--- config.mk ---
export PLATFORM = ihp-sg13g2
export DESIGN_NAME = dcache_ctrl_flat
export DESIGN_NICKNAME = d
export VERILOG_FILES = /design/src/rtl/dcache_ctrl_if.sv /design/src/rtl/dcache_ctrl.sv /design/src/flat_wrapper.sv
export SDC_FILE = /design/constraint.sdc
export NUM_CORES = 1
export LEC_CHECK = 0
export BUFFER_PORTS_ARGS = -buffer_cell sg13g2_buf_4
export CORE_MARGIN = 20
export CORE_UTILIZATION = 60
export DETAILED_ROUTE_END_ITERATION = 8
export PLACE_DENSITY = 0.83
export SKIP_LAST_GASP = 1
export SLEW_MARGIN = 10
export SYNTH_ARGS = -nofsm -noshare
export SYNTH_HDL_FRONTEND = slang
export SYNTH_SLANG_ARGS = --single-unit
--- constraint.sdc ---
create_clock -name clock -period 2.7 [get_ports clock]
set_input_delay 0.27 -clock clock [delete_from_list [all_inputs] [get_ports clock]]
set_output_delay 0.27 -clock clock [all_outputs]
set_load 0.01 [all_outputs]
--- src/rtl/dcache_ctrl_if.sv ---
// Bus bundle between the controller/backing memory side and the data cache.
// The cache takes the slave view; whoever drives requests and acks takes the master view.
interface dcache_ctrl_if #(
    parameter int NBITS = 8,
    parameter int NCNT  = 8
);
    logic [NBITS-1:0] addr;
    logic [NBITS-1:0] wdata;
    logic             MemRead;
    logic             MemWrite;
    logic [NBITS-1:0] rdata;
    logic             busy;
    logic             mem_req;
    logic             mem_we;
    logic [NBITS-1:0] mem_addr;
    logic [NBITS-1:0] mem_wdata;
    logic             mem_ack;
    logic [NBITS-1:0] mem_rdata;
    logic [NCNT-1:0]  hit_count;
    logic [NCNT-1:0]  miss_count;

    modport master (
        output addr, wdata, MemRead, MemWrite, mem_ack, mem_rdata,
        input  rdata, busy, mem_req, mem_we, mem_addr, mem_wdata, hit_count, miss_count
    );

    modport slave (
        input  addr, wdata, MemRead, MemWrite, mem_ack, mem_rdata,
        output rdata, busy, mem_req, mem_we, mem_addr, mem_wdata, hit_count, miss_count
    );
endinterface

--- src/rtl/dcache_ctrl.sv ---
// Direct-mapped, write-through, no-write-allocate data cache in front of a slow
// req/ack backing memory; hits are stall-free, misses and stores stall via busy.
module dcache_ctrl #(
    parameter int NBITS  = 8,
    parameter int NLINES = 8,
    parameter int NCNT   = 8
) (
    input logic          clock,
    input logic          reset,
    dcache_ctrl_if.slave bus
);
    localparam int IW = $clog2(NLINES);
    localparam int TW = NBITS - IW;
    localparam logic [NCNT-1:0] CNT_MAX = '1;

    typedef enum logic [1:0] {IDLE, MISS, WRITE, DONE} state_t;

    state_t state;
    state_t state_next;

    logic [NLINES-1:0] valid;
    logic [TW-1:0]     tags [NLINES];
    logic [NBITS-1:0]  data [NLINES];

    logic [IW-1:0] index;
    logic [TW-1:0] tag;
    logic [IW-1:0] fill_index;
    logic [TW-1:0] fill_tag;
    logic          hit;

    logic store_start;
    logic load_hit;
    logic load_miss;
    logic fill;
    logic write_done;

    assign index      = bus.addr[IW-1:0];
    assign tag        = bus.addr[NBITS-1:IW];
    assign fill_index = bus.mem_addr[IW-1:0];
    assign fill_tag   = bus.mem_addr[NBITS-1:IW];
    assign hit        = valid[index] && (tags[index] == tag);

    assign store_start = (state == IDLE) && bus.MemWrite;
    assign load_hit    = (state == IDLE) && !bus.MemWrite && bus.MemRead && hit;
    assign load_miss   = (state == IDLE) && !bus.MemWrite && bus.MemRead && !hit;
    assign fill        = (state == MISS) && bus.mem_ack;
    assign write_done  = (state == WRITE) && bus.mem_ack;

    always_ff @(posedge clock) begin
        if (reset) begin
            state <= IDLE;
        end else begin
            state <= state_next;
        end
    end

    always_comb begin
        state_next = state;
        case (state)
            IDLE: begin
                if (store_start) begin
                    state_next = WRITE;
                end else if (load_miss) begin
                    state_next = MISS;
                end
            end
            MISS:    if (bus.mem_ack) state_next = DONE;
            WRITE:   if (bus.mem_ack) state_next = DONE;
            DONE:    state_next = IDLE;
            default: state_next = IDLE;
        endcase
    end

    // DONE hands back whatever the array now holds for addr, i.e. the freshly filled byte.
    always_comb begin
        bus.busy  = 1'b0;
        bus.rdata = '0;
        case (state)
            IDLE: begin
                bus.busy = store_start || load_miss;
                if (load_hit) begin
                    bus.rdata = data[index];
                end
            end
            MISS, WRITE: bus.busy = 1'b1;
            DONE:        bus.rdata = data[index];
            default:     bus.busy = 1'b0;
        endcase
    end

    // mem_addr/mem_wdata double as the latched request for the rest of the transaction.
    always_ff @(posedge clock) begin
        if (reset) begin
            valid          <= '0;
            bus.mem_req    <= 1'b0;
            bus.mem_we     <= 1'b0;
            bus.mem_addr   <= '0;
            bus.mem_wdata  <= '0;
            bus.hit_count  <= '0;
            bus.miss_count <= '0;
        end else begin
            if (store_start) begin
                bus.mem_req   <= 1'b1;
                bus.mem_we    <= 1'b1;
                bus.mem_addr  <= bus.addr;
                bus.mem_wdata <= bus.wdata;
            end else if (load_miss) begin
                bus.mem_req  <= 1'b1;
                bus.mem_we   <= 1'b0;
                bus.mem_addr <= bus.addr;
            end else if (fill || write_done) begin
                bus.mem_req <= 1'b0;
            end
            if (fill) begin
                valid[fill_index] <= 1'b1;
            end
            if (load_hit && bus.hit_count != CNT_MAX) begin
                bus.hit_count <= bus.hit_count + NCNT'(1);
            end
            if (load_miss && bus.miss_count != CNT_MAX) begin
                bus.miss_count <= bus.miss_count + NCNT'(1);
            end
        end
    end

    always_ff @(posedge clock) begin
        if (!reset) begin
            if (store_start && hit) begin
                data[index] <= bus.wdata;
            end
            if (fill) begin
                tags[fill_index] <= fill_tag;
                data[fill_index] <= bus.mem_rdata;
            end
        end
    end
endmodule

--- src/flat_wrapper.sv ---
// flat-port wrapper written by rule: the top's interface ports become plain ports
module dcache_ctrl_flat 
#(
    parameter int NBITS  = 8,
    parameter int NLINES = 8,
    parameter int NCNT   = 8
)
  (clock, reset, bus_addr, bus_wdata, bus_MemRead, bus_MemWrite, bus_mem_ack, bus_mem_rdata, bus_rdata, bus_busy, bus_mem_req, bus_mem_we, bus_mem_addr, bus_mem_wdata, bus_hit_count, bus_miss_count);
  dcache_ctrl_if #(.NBITS(NBITS), .NCNT(NCNT)) bus_i ();
  input logic clock;
  input logic reset;
  input wire logic [$bits(bus_i.addr)-1:0] bus_addr;
  input wire logic [$bits(bus_i.wdata)-1:0] bus_wdata;
  input wire logic [$bits(bus_i.MemRead)-1:0] bus_MemRead;
  input wire logic [$bits(bus_i.MemWrite)-1:0] bus_MemWrite;
  input wire logic [$bits(bus_i.mem_ack)-1:0] bus_mem_ack;
  input wire logic [$bits(bus_i.mem_rdata)-1:0] bus_mem_rdata;
  output wire logic [$bits(bus_i.rdata)-1:0] bus_rdata;
  output wire logic [$bits(bus_i.busy)-1:0] bus_busy;
  output wire logic [$bits(bus_i.mem_req)-1:0] bus_mem_req;
  output wire logic [$bits(bus_i.mem_we)-1:0] bus_mem_we;
  output wire logic [$bits(bus_i.mem_addr)-1:0] bus_mem_addr;
  output wire logic [$bits(bus_i.mem_wdata)-1:0] bus_mem_wdata;
  output wire logic [$bits(bus_i.hit_count)-1:0] bus_hit_count;
  output wire logic [$bits(bus_i.miss_count)-1:0] bus_miss_count;
  assign bus_i.addr = bus_addr;
  assign bus_i.wdata = bus_wdata;
  assign bus_i.MemRead = bus_MemRead;
  assign bus_i.MemWrite = bus_MemWrite;
  assign bus_i.mem_ack = bus_mem_ack;
  assign bus_i.mem_rdata = bus_mem_rdata;
  assign bus_rdata = bus_i.rdata;
  assign bus_busy = bus_i.busy;
  assign bus_mem_req = bus_i.mem_req;
  assign bus_mem_we = bus_i.mem_we;
  assign bus_mem_addr = bus_i.mem_addr;
  assign bus_mem_wdata = bus_i.mem_wdata;
  assign bus_hit_count = bus_i.hit_count;
  assign bus_miss_count = bus_i.miss_count;
  dcache_ctrl #(.NBITS(NBITS), .NLINES(NLINES), .NCNT(NCNT)) u_core (.clock(clock), .reset(reset), .bus(bus_i));
endmodule
# ---- Word-level counts from Yosys, hierarchy flattened
# Memories as Yosys holds them, arrays and structs flattened.
# Cells that the tools add are included.
dict set report totals {
  latch_bits 0
  wordCells 73
  n_memories 2
  ramBits 104
  inputBits 29
  ff_bits 44
  romBits 0
}
# name depth width rd rd_ports_with_merged_regs write_ports line
set memory_table {}
lappend memory_table {u_core.data 8 8 1 0 1 dcache_ctrl.sv:23} ;# logic [NBITS-1:0] data [NLINES];
lappend memory_table {u_core.tags 8 5 1 0 1 dcache_ctrl.sv:22} ;# logic [TW-1:0] tags [NLINES];
dict set report classes {
  order_cmp 3
  n_div 0
  shift 0
  addsub 2
  reduce_logical 22
  n_bitwise 1
  n_mul 0
  n_eq_ne 8
  muxes 27
}
# cell n
set ops {}
lappend ops {{8-bit two-way mux} 4}
lappend ops {{8-bit by 1-bit adder with 8-bit output, second input constant} 2}
lappend ops {{8-bit inequality test, second input constant} 2}
lappend ops {{8-bit case mux with 2 select lines} 1}
lappend ops {{1-bit two-way mux} 14}
lappend ops {{1-bit logical AND} 12}
lappend ops {{3-bit by 4-bit < comparator with 1-bit output, second input constant} 2}
lappend ops {{8-bit OR} 1}
lappend ops {{8-bit OR reduction} 1}
lappend ops {{2-bit two-way mux} 3}
lappend ops {{2-bit case mux with 3 select lines} 1}
lappend ops {{5-bit == test} 1}
lappend ops {{2-bit == test, second input constant} 2}
lappend ops {{1-bit binary-select mux with 3-bit select} 1}
lappend ops {{1-bit demux with 3-bit select} 1}
lappend ops {{3-bit by 1-bit greater-or-equal comparator with 1-bit output, second input constant} 1}
lappend ops {{3-bit two-way mux} 1}
lappend ops {{3-bit by 1-bit inequality test with 1-bit output, second input constant} 1}
lappend ops {{3-bit nonzero test} 1}
lappend ops {{2-bit by 1-bit == test with 1-bit output, second input constant} 1}
lappend ops {{1-bit logical NOT} 2}
lappend ops {{2-bit logical NOT} 1}
lappend ops {{1-bit logical OR} 2}
lappend ops {{2-bit by 1-bit inequality test with 1-bit output, second input constant} 1}
lappend ops {{4 further kinds} 4}

# ---- Longest topological paths before layout
# Gate-level depths: netlist of run 1.
dict set report logic_depth {
  ltp_word 8
  mapped_depth 12
  mapped_depth_nobuf 7
}

# ---- Worst setup path after synthesis of run 1
# No wires, ideal clock.
dict set report synth_path {
  kind {input-to-output}
  from {in bus_addr[2]}
  to {out bus_rdata[0]}
  required_ns 2.430
  path_buffers 4
  arrival_time_ns 1.545
  stages 11
  slack_ns 0.885
  path_cell_list {buf_8 buf_8 mux2_1 mux4_1 xnor2_1 nand4_1 buf_2 nor2_1 a22oi_1 buf_1 nor2_1}
}
dict set report synth_between {
  elab_chain_cells 6
}
# element line
set synth_lines {}
lappend synth_lines {{start: declaration} flat_wrapper.sv:12} ;# input wire logic [$bits(bus_i.addr)-1:0] bus_addr;
lappend synth_lines {{memory read 8 x 5 bit or 1-bit binary-select mux with 3-bit select (tied branches)} -}
lappend synth_lines {{5-bit == test or 1-bit two-way mux (tied branches)} dcache_ctrl.sv:41} ;# assign hit = valid[index] && (tags[index] == tag);
lappend synth_lines {{1-bit logical AND} dcache_ctrl.sv:41}
lappend synth_lines {{1-bit logical AND} dcache_ctrl.sv:44} ;# assign load_hit = (state == IDLE) && !bus.MemWrite && bus.MemRead && hit;
lappend synth_lines {{8-bit two-way mux} dcache_ctrl.sv:81} ;# if (load_hit) begin
lappend synth_lines {{8-bit case mux with 2 select lines *} dcache_ctrl.sv:78} ;# case (state)
lappend synth_lines {{end: declaration} flat_wrapper.sv:18} ;# output wire logic [$bits(bus_i.rdata)-1:0] bus_rdata;
# Every way passes the cells marked *; elsewhere a longest branch is shown, timed or not. The select of a mux whose other input is x is not followed.

# ---- Worst setup path in the final report of run 1
dict set report layout_path {
  from {in bus_addr[2]}
  to {out bus_rdata[4]}
}
# Same word-level chain as after synthesis.

==> results.md, run 1 <==
- Fin area: 17900 um2
- CP startpoint kind: primary input
- Routed WL: between 20000 and 30000 um
- TritonCTS clock tree: built
- Crit path arrival time: ~2.2 ns
- I/O Pins: 72
- Largest net degree at the start of global routing: 17
- CTS Hold Buffers Added: 0
- Die area: between 30000 and 40000 um2
- Final ANT Viol Nets: 0
- Die X: 195 um
- # rows: 40
- Total vias in the final route: 6388
- R2R cell count: 8
- LEAKAGE: about 480 nW
- N_taps: 0
- Root cell of the clock tree: buf_8
- GRT Util Overall: just over 10%
- Seq cells post-synth: 148
- P_int: 5.26 mW
- Clk slew on worst S/H paths: 0.03 ns
- Vias in the first global route: 6502
- Synth Flop Type: dfrbpq_1
- Cells after synthesis: between 700 and 800
- DR WL/cell: 28.0 um
- Final setup fails: 0
- Initial Util: 61.7%
- TNS Setup: 0 ns
- Flop pwr share: ~52%
- Later-pin clock latency in the skew report: roughly 0.37 ns
- DRT iter0 DRCs: roughly 400
- Synth-to-layout area growth: 23.9%
- Min Tclk post-route: between 2 and 2.5 ns
- Max-fanout violation count: 1
- Maximum clock rate: 0.406 GHz
- Vias/cell: about 6
- TritonCTS Sinks: between 100 and 150
- Maximum VDD drop: roughly 4700 uV
- RSZ-0062 raised after global routing: false
- Congestion Overflow GR: 0
- Status: finished, violations left
- P_sw: roughly 1.1 mW
- Slew Limit Headroom: 80.2%
- Hold path endpoint: u_core.bus.mem_wdata[7]$_SDFFE_PP0P_
- Post-layout nets: 1066
- RD Place Congestion: ~0.54
- Die height: just under 200 um
- Power share of the clock group: 40.0%
- Util after Layout: 76.5%
- # diodes: 0
- Non-filler cells, final: between 1000 and 1500
- Clk_skew: ~0.0037 ns
- CTS Buffer Depth: 3
- Overall Power: 6.38 mW
- Logic pwr share: around 8%
- Share of cells above drive strength 1: between 10% and 20%
- H-tree depth: 5
- Initial antenna violation count: 0
- Post-CTS Repair Setup Buffers: 0
- HPWL Detailed: around 22000 um
- PD cells: roughly 360 nW/um2
- Area of the core: 23400 um2
- Max_cap viols: 0
- Post-DP Area: between 15000 and 20000 um2
- Failing checks: max-fanout violations
- Least-Margin Pin Slew: a little under 0.5 ns
- CTS Buf Count: 49
- Cts repair resizes: 0
- Hold Path Stages: 3
- Count of final hold-check violations: 0
- CP endpoint kind: output port
- WS Path Type: in -> out
- Period utilization: approximately nine tenths
- Residual DRC: 0
- Seq/Total Area, Yosys: 50.3%
- Port Buffer Count: slightly above 70
- CP required: between 2 and 2.5 ns
- Synth cell types: 32
- Post-Syn Area: 14400 um2
- Area contributors post-synth: dfrbpq_1 (50%), mux2_1 (10%), mux4_1 (6.1%)
- Drt pass-1 iters: 5
- Worst R2R End: u_core.data[3][0]$_DFFE_PP_
- Worst Min Path Start: bus_wdata[7]
- Worst reg2reg startpoint: u_core.state[0]$_SDFFE_PP0P_
- First-pass GRT wire length: roughly 45000 um
- Final Max Tran Viols: 0
- Internal reg-to-reg setup slack: approximately 0.7 ns
- Switching part of the total: 17.5%
- Hold Path Class: in -> reg
- Placed insts: 986
- Syn. warnings: 1
- Synth top area share: 50.3%
- Worst-path maximum fanout: 8
- Syn avg cell area: around 18 um2
- Top cell type by total area after synthesis: dfrbpq_1
-- flip-flops by register name, summed over array words and instances (netlist names) --
signal                 flops
u_core.tags               40
u_core.bus.mem_wdata       8
u_core.valid               8
u_core.bus.hit_count       8
u_core.bus.miss_count      8
u_core.data               64
u_core.bus.mem_addr        8
u_core.bus.mem_we          1
u_core.state               2
u_core.bus.mem_req         1
-- synth_stat cells (all sizes together), types with 2 or more instances --
library cell / number
nand4: 7
nand3: 4
nor4: 10
a22oi: 34
and4: 10
nor2: 25
dfrbpq: 148
a21o: 20
mux4: 23
mux2: 82
a221oi: 2
a21oi: 36
nand3b: 4
inv: 28
o21ai: 64
xnor2: 7
nor2b: 32
nand2: 109
buf: 75
nand2b: 22
or2: 5
and2: 24
or3: 5
nor3: 6
-- power by group through the flow --
stage	registers [mW]	clock network (mW)	logic, mW
global placement	3.33	0	0.481
floorplan	3.31	0	0.364
CTS	3.32	2.55	0.501
detailed placement	3.34	0	0.494
global route	3.33	2.65	0.554
finish	3.32	2.55	0.507
-- routing by layer --
metal   routed length, um  vias up  track usage [%]  share of wire (%)
Metal1                  -     3245                -                  -
Metal2              15100     2948             25.6                 52
Metal3              13000      193             16.6                 44
Metal4               1070        2            0.278                3.7
Metal5                 43        -                0               0.15
-- worst max path at each step --
stage	start	slack, ns	to	cells past startpoint
after floorplan	bus_addr[2]	0.89	bus_rdata[0]	11
after global placement	bus_addr[2]	0.36	bus_rdata[5]	10
after detailed placement	bus_addr[2]	0.27	bus_rdata[5]	10
after CTS	bus_addr[2]	0.24	bus_rdata[5]	10
after global routing	bus_addr[2]	0.02	bus_rdata[5]	10
final	bus_addr[2]	0.24	bus_rdata[4]	10
-- worst max-delay path: stages --
cell,delay [ns]
buf_4,0.10
buf_1,0.19
mux2_1,0.22
mux4_1,0.21
xnor2_1,0.14
nand4_1,0.20
nor2_1,0.25
a22oi_1,0.34
nor2_1,0.14
buf_4,0.12
-- through the flow --
step,hold slack (ns),setup WS [ns]
final,0.0868,0.236
after global routing,0.0617,0.0249
after CTS,0.0693,0.235
after detailed placement,0.276,0.273
after global placement,0.271,0.356
after floorplan,0.260,0.885
-- placed cells by master (no fill, tap or decap), types with 16 or more instances in the layout --
cell type / netlist / routed
nor2_1: 25 / 25
buf_16: 0 / 16
o21ai_1: 64 / 64
nor2b_1: 32 / 32
tiehi: 1 / 148
mux2_1: 82 / 82
mux4_1: 23 / 23
a21oi_1: 34 / 34
and2_1: 24 / 24
buf_8: 4 / 34
nand2b_1: 22 / 22
a21o_1: 20 / 20
a22oi_1: 34 / 34
buf_1: 51 / 55
dfrbpq_1: 148 / 148
inv_1: 28 / 40
buf_4: 2 / 71
nand2_1: 109 / 109
-- cells by family (layout without fill, tap and decap cells) --
| group | after synthesis | count (layout) | synth area share, % |
|---|---|---|---|
| compound gates | 156 | 156 | 10.9 |
| xor+xnor | 8 | 8 | 0.805 |
| buf+inv | 103 | 218 | 5.61 |
| flops | 148 | 148 | 50.3 |
| mux | 105 | 105 | 16.4 |
| other cells | 1 | 148 | 0.0503 |
| simple gates | 264 | 264 | 16.0 |
-- final cells by class --
cell class | count | area [um2]
Multi-Input combinational cell | 533 | 6360
Clock buffer | 49 | 1500
Sequential cell | 148 | 7250
Fill cell | 939 | 5490
Timing Repair Buffer | 129 | 1470
Tie cell | 148 | 1070
Clock inverter | 12 | 65.3
Inverter | 28 | 152
(Power assumes the default switching activity.)
==> run 2, diff against run 1 <==
--- a/config.mk
+++ b/config.mk
@@ -7,9 +7,8 @@
 export LEC_CHECK = 0
 export BUFFER_PORTS_ARGS = -buffer_cell sg13g2_buf_4
 export CORE_MARGIN = 20
-export CORE_UTILIZATION = 60
+export CORE_UTILIZATION = 40
 export DETAILED_ROUTE_END_ITERATION = 8
-export PLACE_DENSITY = 0.83
 export SKIP_LAST_GASP = 1
 export SLEW_MARGIN = 10
 export SYNTH_ARGS = -nofsm -noshare
==> run 2 against run 1 <==
The flow still finishes with violations (max-fanout violations). Register-to-register slack got worse by 0.23 ns. Sequential cell count unchanged. Critical path depth unchanged. Largest power group unchanged. Highest routed layer unchanged. Design area increased by 0.13%. First-iteration DRC count decreased by 22%.
==> results.md, run 2 (synthesis results as in run 1) <==
- Share of cells above drive strength 1: 12.3% (+0.037 points)
- Failing checks: max-fanout violations
- Max-fanout violation count: 1 (unchanged)
- TNS Setup: 0 ns (unchanged)
- Min Tclk post-route: 2.37 ns (-0.0940 ns)
- CTS Buffer Depth: 3 (unchanged)
- WS Path Type: in -> out
- Filler Cells Inserted: 1977 (+110%)
- Detailed-routed wire length on Metal4: 948 um (-12%)
- Largest register FFs: 64 (unchanged)
- CP startpoint kind: primary input
- Reg with most FFs: u_core.data
- Later-pin clock latency in the skew report: 0.37 ns (about the same)
- Worst-path maximum fanout: 8 (unchanged)
- DRT iter0 DRCs: 314 (-22%)
- Crit path arrival time: 2.10 ns (-0.09 ns)
- Routed WL: 29200 um (-0.22%)
- Count of final hold-check violations: 0 (unchanged)
- Area of the multi-input gates: 6360 um2 (unchanged)
- I/O Pins: 72 (unchanged)
- Metal3 wire length: 13200 um (+1.4%)
- Drt pass-1 iters: 4 (-1)
- RD Place Congestion: 0.516 (-4.7%)
- CP endpoint kind: output port
- Port Buffer Count: 71 (unchanged)
- Least-Margin Pin Slew: 0.496 ns (-0.00137 ns)
- Post-CTS Repair Setup Buffers: 0 (unchanged)
- Max_cap viols: 0 (unchanged)
- PD cells: 355 nW/um2 (-0.36%)
- Die area: 52900 um2 (+39%)
- Most frequent cells in the layout: dfrbpq_1 (148), tiehi (148), nand2_1 (109)
- Final setup fails: 0 (unchanged)
- Worst hold slack: 0.0789 ns (-0.00790 ns)
- WL Metal2: 15100 um (-0.55%)
- Maximum VDD drop: 4350 uV (-7.5%)
- Non-filler cells, final: 1052 (+0.48%)
- # rows: 49 (+23%)
- Util after Layout: 51.0% (-26 points)
- Initial Util: 41.1% (-21 points)
- CTS Hold Buffers Added: 0 (unchanged)
- Initial antenna violation count: 0 (unchanged)
- Hold Path Class: in -> reg
- CTS Buf Count: 49 (unchanged)
- First-pass GRT wire length: 44900 um (-1.1%)
- GRT Util Overall: 7.54% (-2.8 points)
- Placed insts: 991 (+0.51%)
- FF+latch area: 7250 um2 (unchanged)
- N_taps: 0 (unchanged)
- TritonCTS clock tree: built
- Synth-to-layout area growth: 24.1%
- CP required: 2.43 ns (about the same)
- Top flop regs: u_core.data x64, u_core.tags x40
- Final ANT Viol Nets: 0 (unchanged)
- HPWL Detailed: 22300 um (+2.9%)
- DR WL/cell: 27.8 um (-0.70%)
- RSZ-0062 raised after global routing: false
- Residual DRC: 0 (unchanged)
- Vias/cell: 5.86 (-3.9%)
- Area of the core: 35100 um2 (+50%)
- H-tree depth: 5 (unchanged)
- Die X: 230 um (+18%)
- TritonCTS Sinks: 148 (unchanged)
- Cts repair resizes: 0 (unchanged)
- Status: finished, violations left
- Final Max Tran Viols: 0 (unchanged)
- LEAKAGE: 1190 nW (+150%)
- DR top layer: Metal5
- Period utilization: 87.8% (-3.5 points)
- Congestion Overflow GR: 0 (unchanged)
- Post-layout nets: 1071 (+0.47%)
- Overall Power: 6.36 mW (-0.23%)
- # diodes: 0 (unchanged)
- Clk_skew: 0.00470 ns (+0.00102 ns)
- Largest net degree at the start of global routing: 17 (unchanged)
- Clk slew on worst S/H paths: 0.03 ns (about the same)
- Maximum clock rate: 0.422 GHz (+4.0%)
- Slew Limit Headroom: 80.2% (about the same)
- Root cell of the clock tree: buf_8
- Vias in the first global route: 6416 (-1.3%)
- Die height: 230 um (+18%)
- Total vias in the final route: 6169 (-3.4%)
-- run 2: cell count changes in the layout (fill, tap and decap cells not counted), sizes merged --
cell  before  now
buf      178  183
-- run 2: final timing paths --
path / startpoint / endpoint / slack, ns / depth (start not counted)
max: bus_addr[2] / bus_rdata[6] / 0.33 / 10
min: bus_wdata[4] / u_core.bus.mem_wdata[4]$_SDFFE_PP0P_ / 0.08 / 3
max reg2reg: u_core.state[0]$_SDFFE_PP0P_ / u_core.data[2][3]$_DFFE_PP_ / 0.48 / 7
min reg2reg: u_core.data[2][4]$_DFFE_PP_ / u_core.data[2][4]$_DFFE_PP_ / 0.28 / 2
-- run 2: per-stage QoR --
| stage | area, um2 | setup WS [ns] |
|---|---|---|
| after detailed placement | 16300 | 0.311 |
| after global placement | 16300 | 0.370 |
| after floorplan | 15500 | 0.885 |
| after global routing | 17900 | 0.160 |
| final | 17900 | 0.330 |
| after CTS | 17900 | 0.297 |
-- run 2: where the power goes --
part           switching, mW  internal (mW)
Clock                  0.774           1.77
Sequential            0.0862           3.24
Combinational          0.241          0.256
Total                   1.10           5.26
-- run 2: layout make-up --
cell class	instances	share of cell area, %
clock buffers	49	8.40
clock inverters	12	0.365
inverters	28	0.851
multi-input cells	533	35.5
flip-flops and latches	148	40.5
tie cells	148	6.00
repair buffers	134	8.35
-- run 2: critical path, stage by stage --
cell	delay, ns
buf_4	0.10
buf_2	0.15
mux2_1	0.19
mux4_1	0.21
xor2_1	0.22
or2_1	0.23
nor2_1	0.08
a22oi_1	0.39
nor2_1	0.14
buf_4	0.11
-- run 2: layer usage --
layer   track usage [%]  up-vias
Metal1                -     3244
Metal2             18.6     2772
Metal3             12.2      151
Metal4           0.0417        2
Metal5                0        -
==> run 3, diff against run 2 <==
==> constraint.sdc (replaced) <==
create_clock -name clock -period 2.5 [get_ports clock]
set_input_delay 0.25 -clock clock [delete_from_list [all_inputs] [get_ports clock]]
set_output_delay 0.25 -clock clock [all_outputs]
set_load 0.01 [all_outputs]
==> run 3 against run 2 <==
The flow still finishes with violations (max-fanout violations). Hold slack lost 0.031 ns. Clock skew grew 0.0073 ns. Total power grew 8.2%. Clock power grew 9.1%. Setup slack lost 0.15 ns. Critical path type unchanged. Critical endpoint is now bus_rdata[1]. Largest cell class unchanged.
==> results.md, run 3 (synthesis results as in run 1) <==
- Maximum VDD drop: 8210 uV (+89%)
- Total vias in the final route: 6137 (-0.52%)
- Congestion Overflow GR: 0 (unchanged)
- Least-Margin Pin Slew: 0.614 ns (+0.118 ns)
- Min Tclk post-route: ~2.3 ns
- Metal3 wire length: 13000 um (-1.3%)
- TNS Setup: 0 ns (unchanged)
- Crit-path most repeated cell: buf_1
- Worst-path maximum fanout: 8 (unchanged)
- TritonCTS clock tree: built
- WS Path Type: in -> out
- Worst R2R End: u_core.data[2][0]$_DFFE_PP_
- Top flop regs: u_core.data x64, u_core.tags x40
- Slew Limit Headroom: 75.5% (-4.7 points)
- Synth-to-layout area growth: 24.3%
- Worst hold slack: 0.0479 ns (-0.0310 ns)
- Detailed-routed wire length on Metal4: 670 um (-29%)
- Clk slew on worst S/H paths: 0.03 ns (about the same)
- Post-DP Area: 16400 um2 (+0.21%)
- Area of the core: 35100 um2 (unchanged)
- CP startpoint kind: primary input
- CTS Hold Buffers Added: 0 (unchanged)
- I/O Pins: 72 (unchanged)
- Status: finished, violations left
- R2R cell count: 7 (unchanged)
- Hold Path Class: in -> reg
- RSZ-0062 raised after global routing: false
- Critical Path, Cell by Cell: buf_4 -> buf_1 -> mux2_1 -> mux4_1 -> xnor2_1 -> nand4_1 -> buf_1 -> nor2_1 -> a22oi_1 -> buf_1 -> nor2_1 -> buf_4
- Final ANT Viol Nets: 0 (unchanged)
- WL Metal2: 15700 um (+4.5%)
- Pre-CTS WS: 0.176 ns (-0.135 ns)
- LEAKAGE: 1180 nW (-0.23%)
- Largest register FFs: 64 (unchanged)
- Count of final hold-check violations: 0 (unchanged)
- Later-pin clock latency in the skew report: 0.38 ns (about the same)
- Drt pass-1 iters: 4 (unchanged)
- CP Launch Point: bus_addr[2]
- Filler Cells Inserted: 1985 (+0.40%)
- Root cell of the clock tree: buf_8
- Die X: 230 um (unchanged)
- DRT iter0 DRCs: 344 (+9.6%)
- Routed WL: 29400 um (+0.73%)
- CTS Buf Count: 49 (unchanged)
- Vias/cell: 5.81 (-0.99%)
- Crit path arrival time: 2.07 ns (-0.03 ns)
- H-tree depth: 5 (unchanged)
- Most frequent cells in the layout: dfrbpq_1 (148), tiehi (148), nand2_1 (109)
- Period utilization: 92.7%
- HPWL Detailed: 22300 um (-0.12%)
- Vias in the first global route: 6413 (-0.047%)
- RD Place Congestion: 0.516 (-0.12%)
- CP endpoint: bus_rdata[1]
- CTS Buffer Depth: 3 (unchanged)
- PD cells: 384 nW/um2 (+8.0%)
- Port Buffer Count: 71 (unchanged)
- Initial antenna violation count: 0 (unchanged)
- Non-filler cells, final: 1057 (+0.48%)
- Die height: 230 um (unchanged)
- Fin area: 17900 um2 (+0.19%)
- TritonCTS Sinks: 148 (unchanged)
- Final setup fails: 0 (unchanged)
- Residual DRC: 0 (unchanged)
- Initial Util: 41.1% (unchanged)
- Reg with most FFs: u_core.data
- N_taps: 0 (unchanged)
- # diodes: 0 (unchanged)
- Worst reg2reg startpoint: u_core.state[1]$_SDFFE_PP0P_
- Final worst slack: 0.182 ns (-0.147 ns)
- First-pass GRT wire length: 45400 um (+1.0%)
- Internal reg-to-reg setup slack: 0.32 ns (-0.16 ns)
- GRT Util Overall: 7.60% (+0.053 points)
- Largest net degree at the start of global routing: 17 (unchanged)
- Max-fanout violation count: 1 (unchanged)
- Post-CTS Repair Setup Buffers: 0 (unchanged)
- Post-layout nets: 1076 (+0.47%)
- Failing checks: max-fanout violations
- Clk_skew: 0.0120 ns (+0.00729 ns)
- CP endpoint kind: output port
- DR WL/cell: 27.9 um (+0.26%)
- Max_cap viols: 0 (unchanged)
- Slowest cell delay on critical path: 0.21 ns (-0.18 ns)
- Placed insts: 996 (+0.50%)
- Cts repair resizes: 0 (unchanged)
- Final Max Tran Viols: 0 (unchanged)
- CP required: 2.25 ns (-0.18 ns)
- Share of cells above drive strength 1: 12.1% (-0.15 points)
- # rows: 49 (unchanged)
- Die area: 52900 um2 (unchanged)
- Slowest cell on crit path: buf_1
- Maximum clock rate: ~0.43 GHz
run 3: worst min-delay path by stage:
| stage | from | endpoint | slack (ns) | depth (start not counted) |
|---|---|---|---|---|
| 2_1_floorplan | u_core.data[1][0]$_DFFE_PP_ | u_core.data[1][0]$_DFFE_PP_ | 0.26 | 2 |
| 3_5_place_dp | u_core.data[2][0]$_DFFE_PP_ | u_core.data[2][0]$_DFFE_PP_ | 0.27 | 2 |
| 5_1_grt | bus_wdata[3] | u_core.bus.mem_wdata[3]$_SDFFE_PP0P_ | 0.02 | 3 |
| 3_3_place_gp | u_core.data[2][3]$_DFFE_PP_ | u_core.data[2][3]$_DFFE_PP_ | 0.27 | 2 |
| 4_1_cts | bus_wdata[3] | u_core.bus.mem_wdata[3]$_SDFFE_PP0P_ | 0.03 | 3 |
| 6_report | bus_wdata[3] | u_core.bus.mem_wdata[3]$_SDFFE_PP0P_ | 0.05 | 3 |
run 3: critical path, delay by kind of cell:
kind,cells,cell delay [ns]
buffers and inverters,5,0.79
AOI/OAI and AO/OA,1,0.09
muxes,2,0.40
and+or+nand+nor,3,0.38
xor gates and xnor gates,1,0.15
run 3: area by class of cell:
cell class / instances / area, um2 / share of cell area [%]
Timing Repair Buffer: 139 / 1530 / 8.53
Clock inverter: 12 / 65.3 / 0.364
Sequential cell: 148 / 7250 / 40.4
Clock buffer: 49 / 1500 / 8.39
Tie cell: 148 / 1070 / 5.99
Inverter: 28 / 152 / 0.850
Multi-Input combinational cell: 533 / 6360 / 35.5
run 3: metal layers:
metal   up-vias  part of all wire [%]  track usage, %
Metal1     3260                     -               -
Metal2     2762                    53            19.0
Metal3      115                    44            12.1
Metal4        0                   2.3               0
Metal5        -                     0               0
run 3: where the power goes:
part,internal [mW],switching (mW)
Combinational,0.278,0.259
Sequential,3.49,0.0870
Clock,1.91,0.854
Total,5.68,1.20
run 3: metrics by stage:
stage	power [mW]	util (%)
floorplan	3.97	-
global placement	4.13	46.6
detailed placement	4.14	46.6
CTS	6.91	51.1
global route	7.10	51.1
finish	6.88	51.1
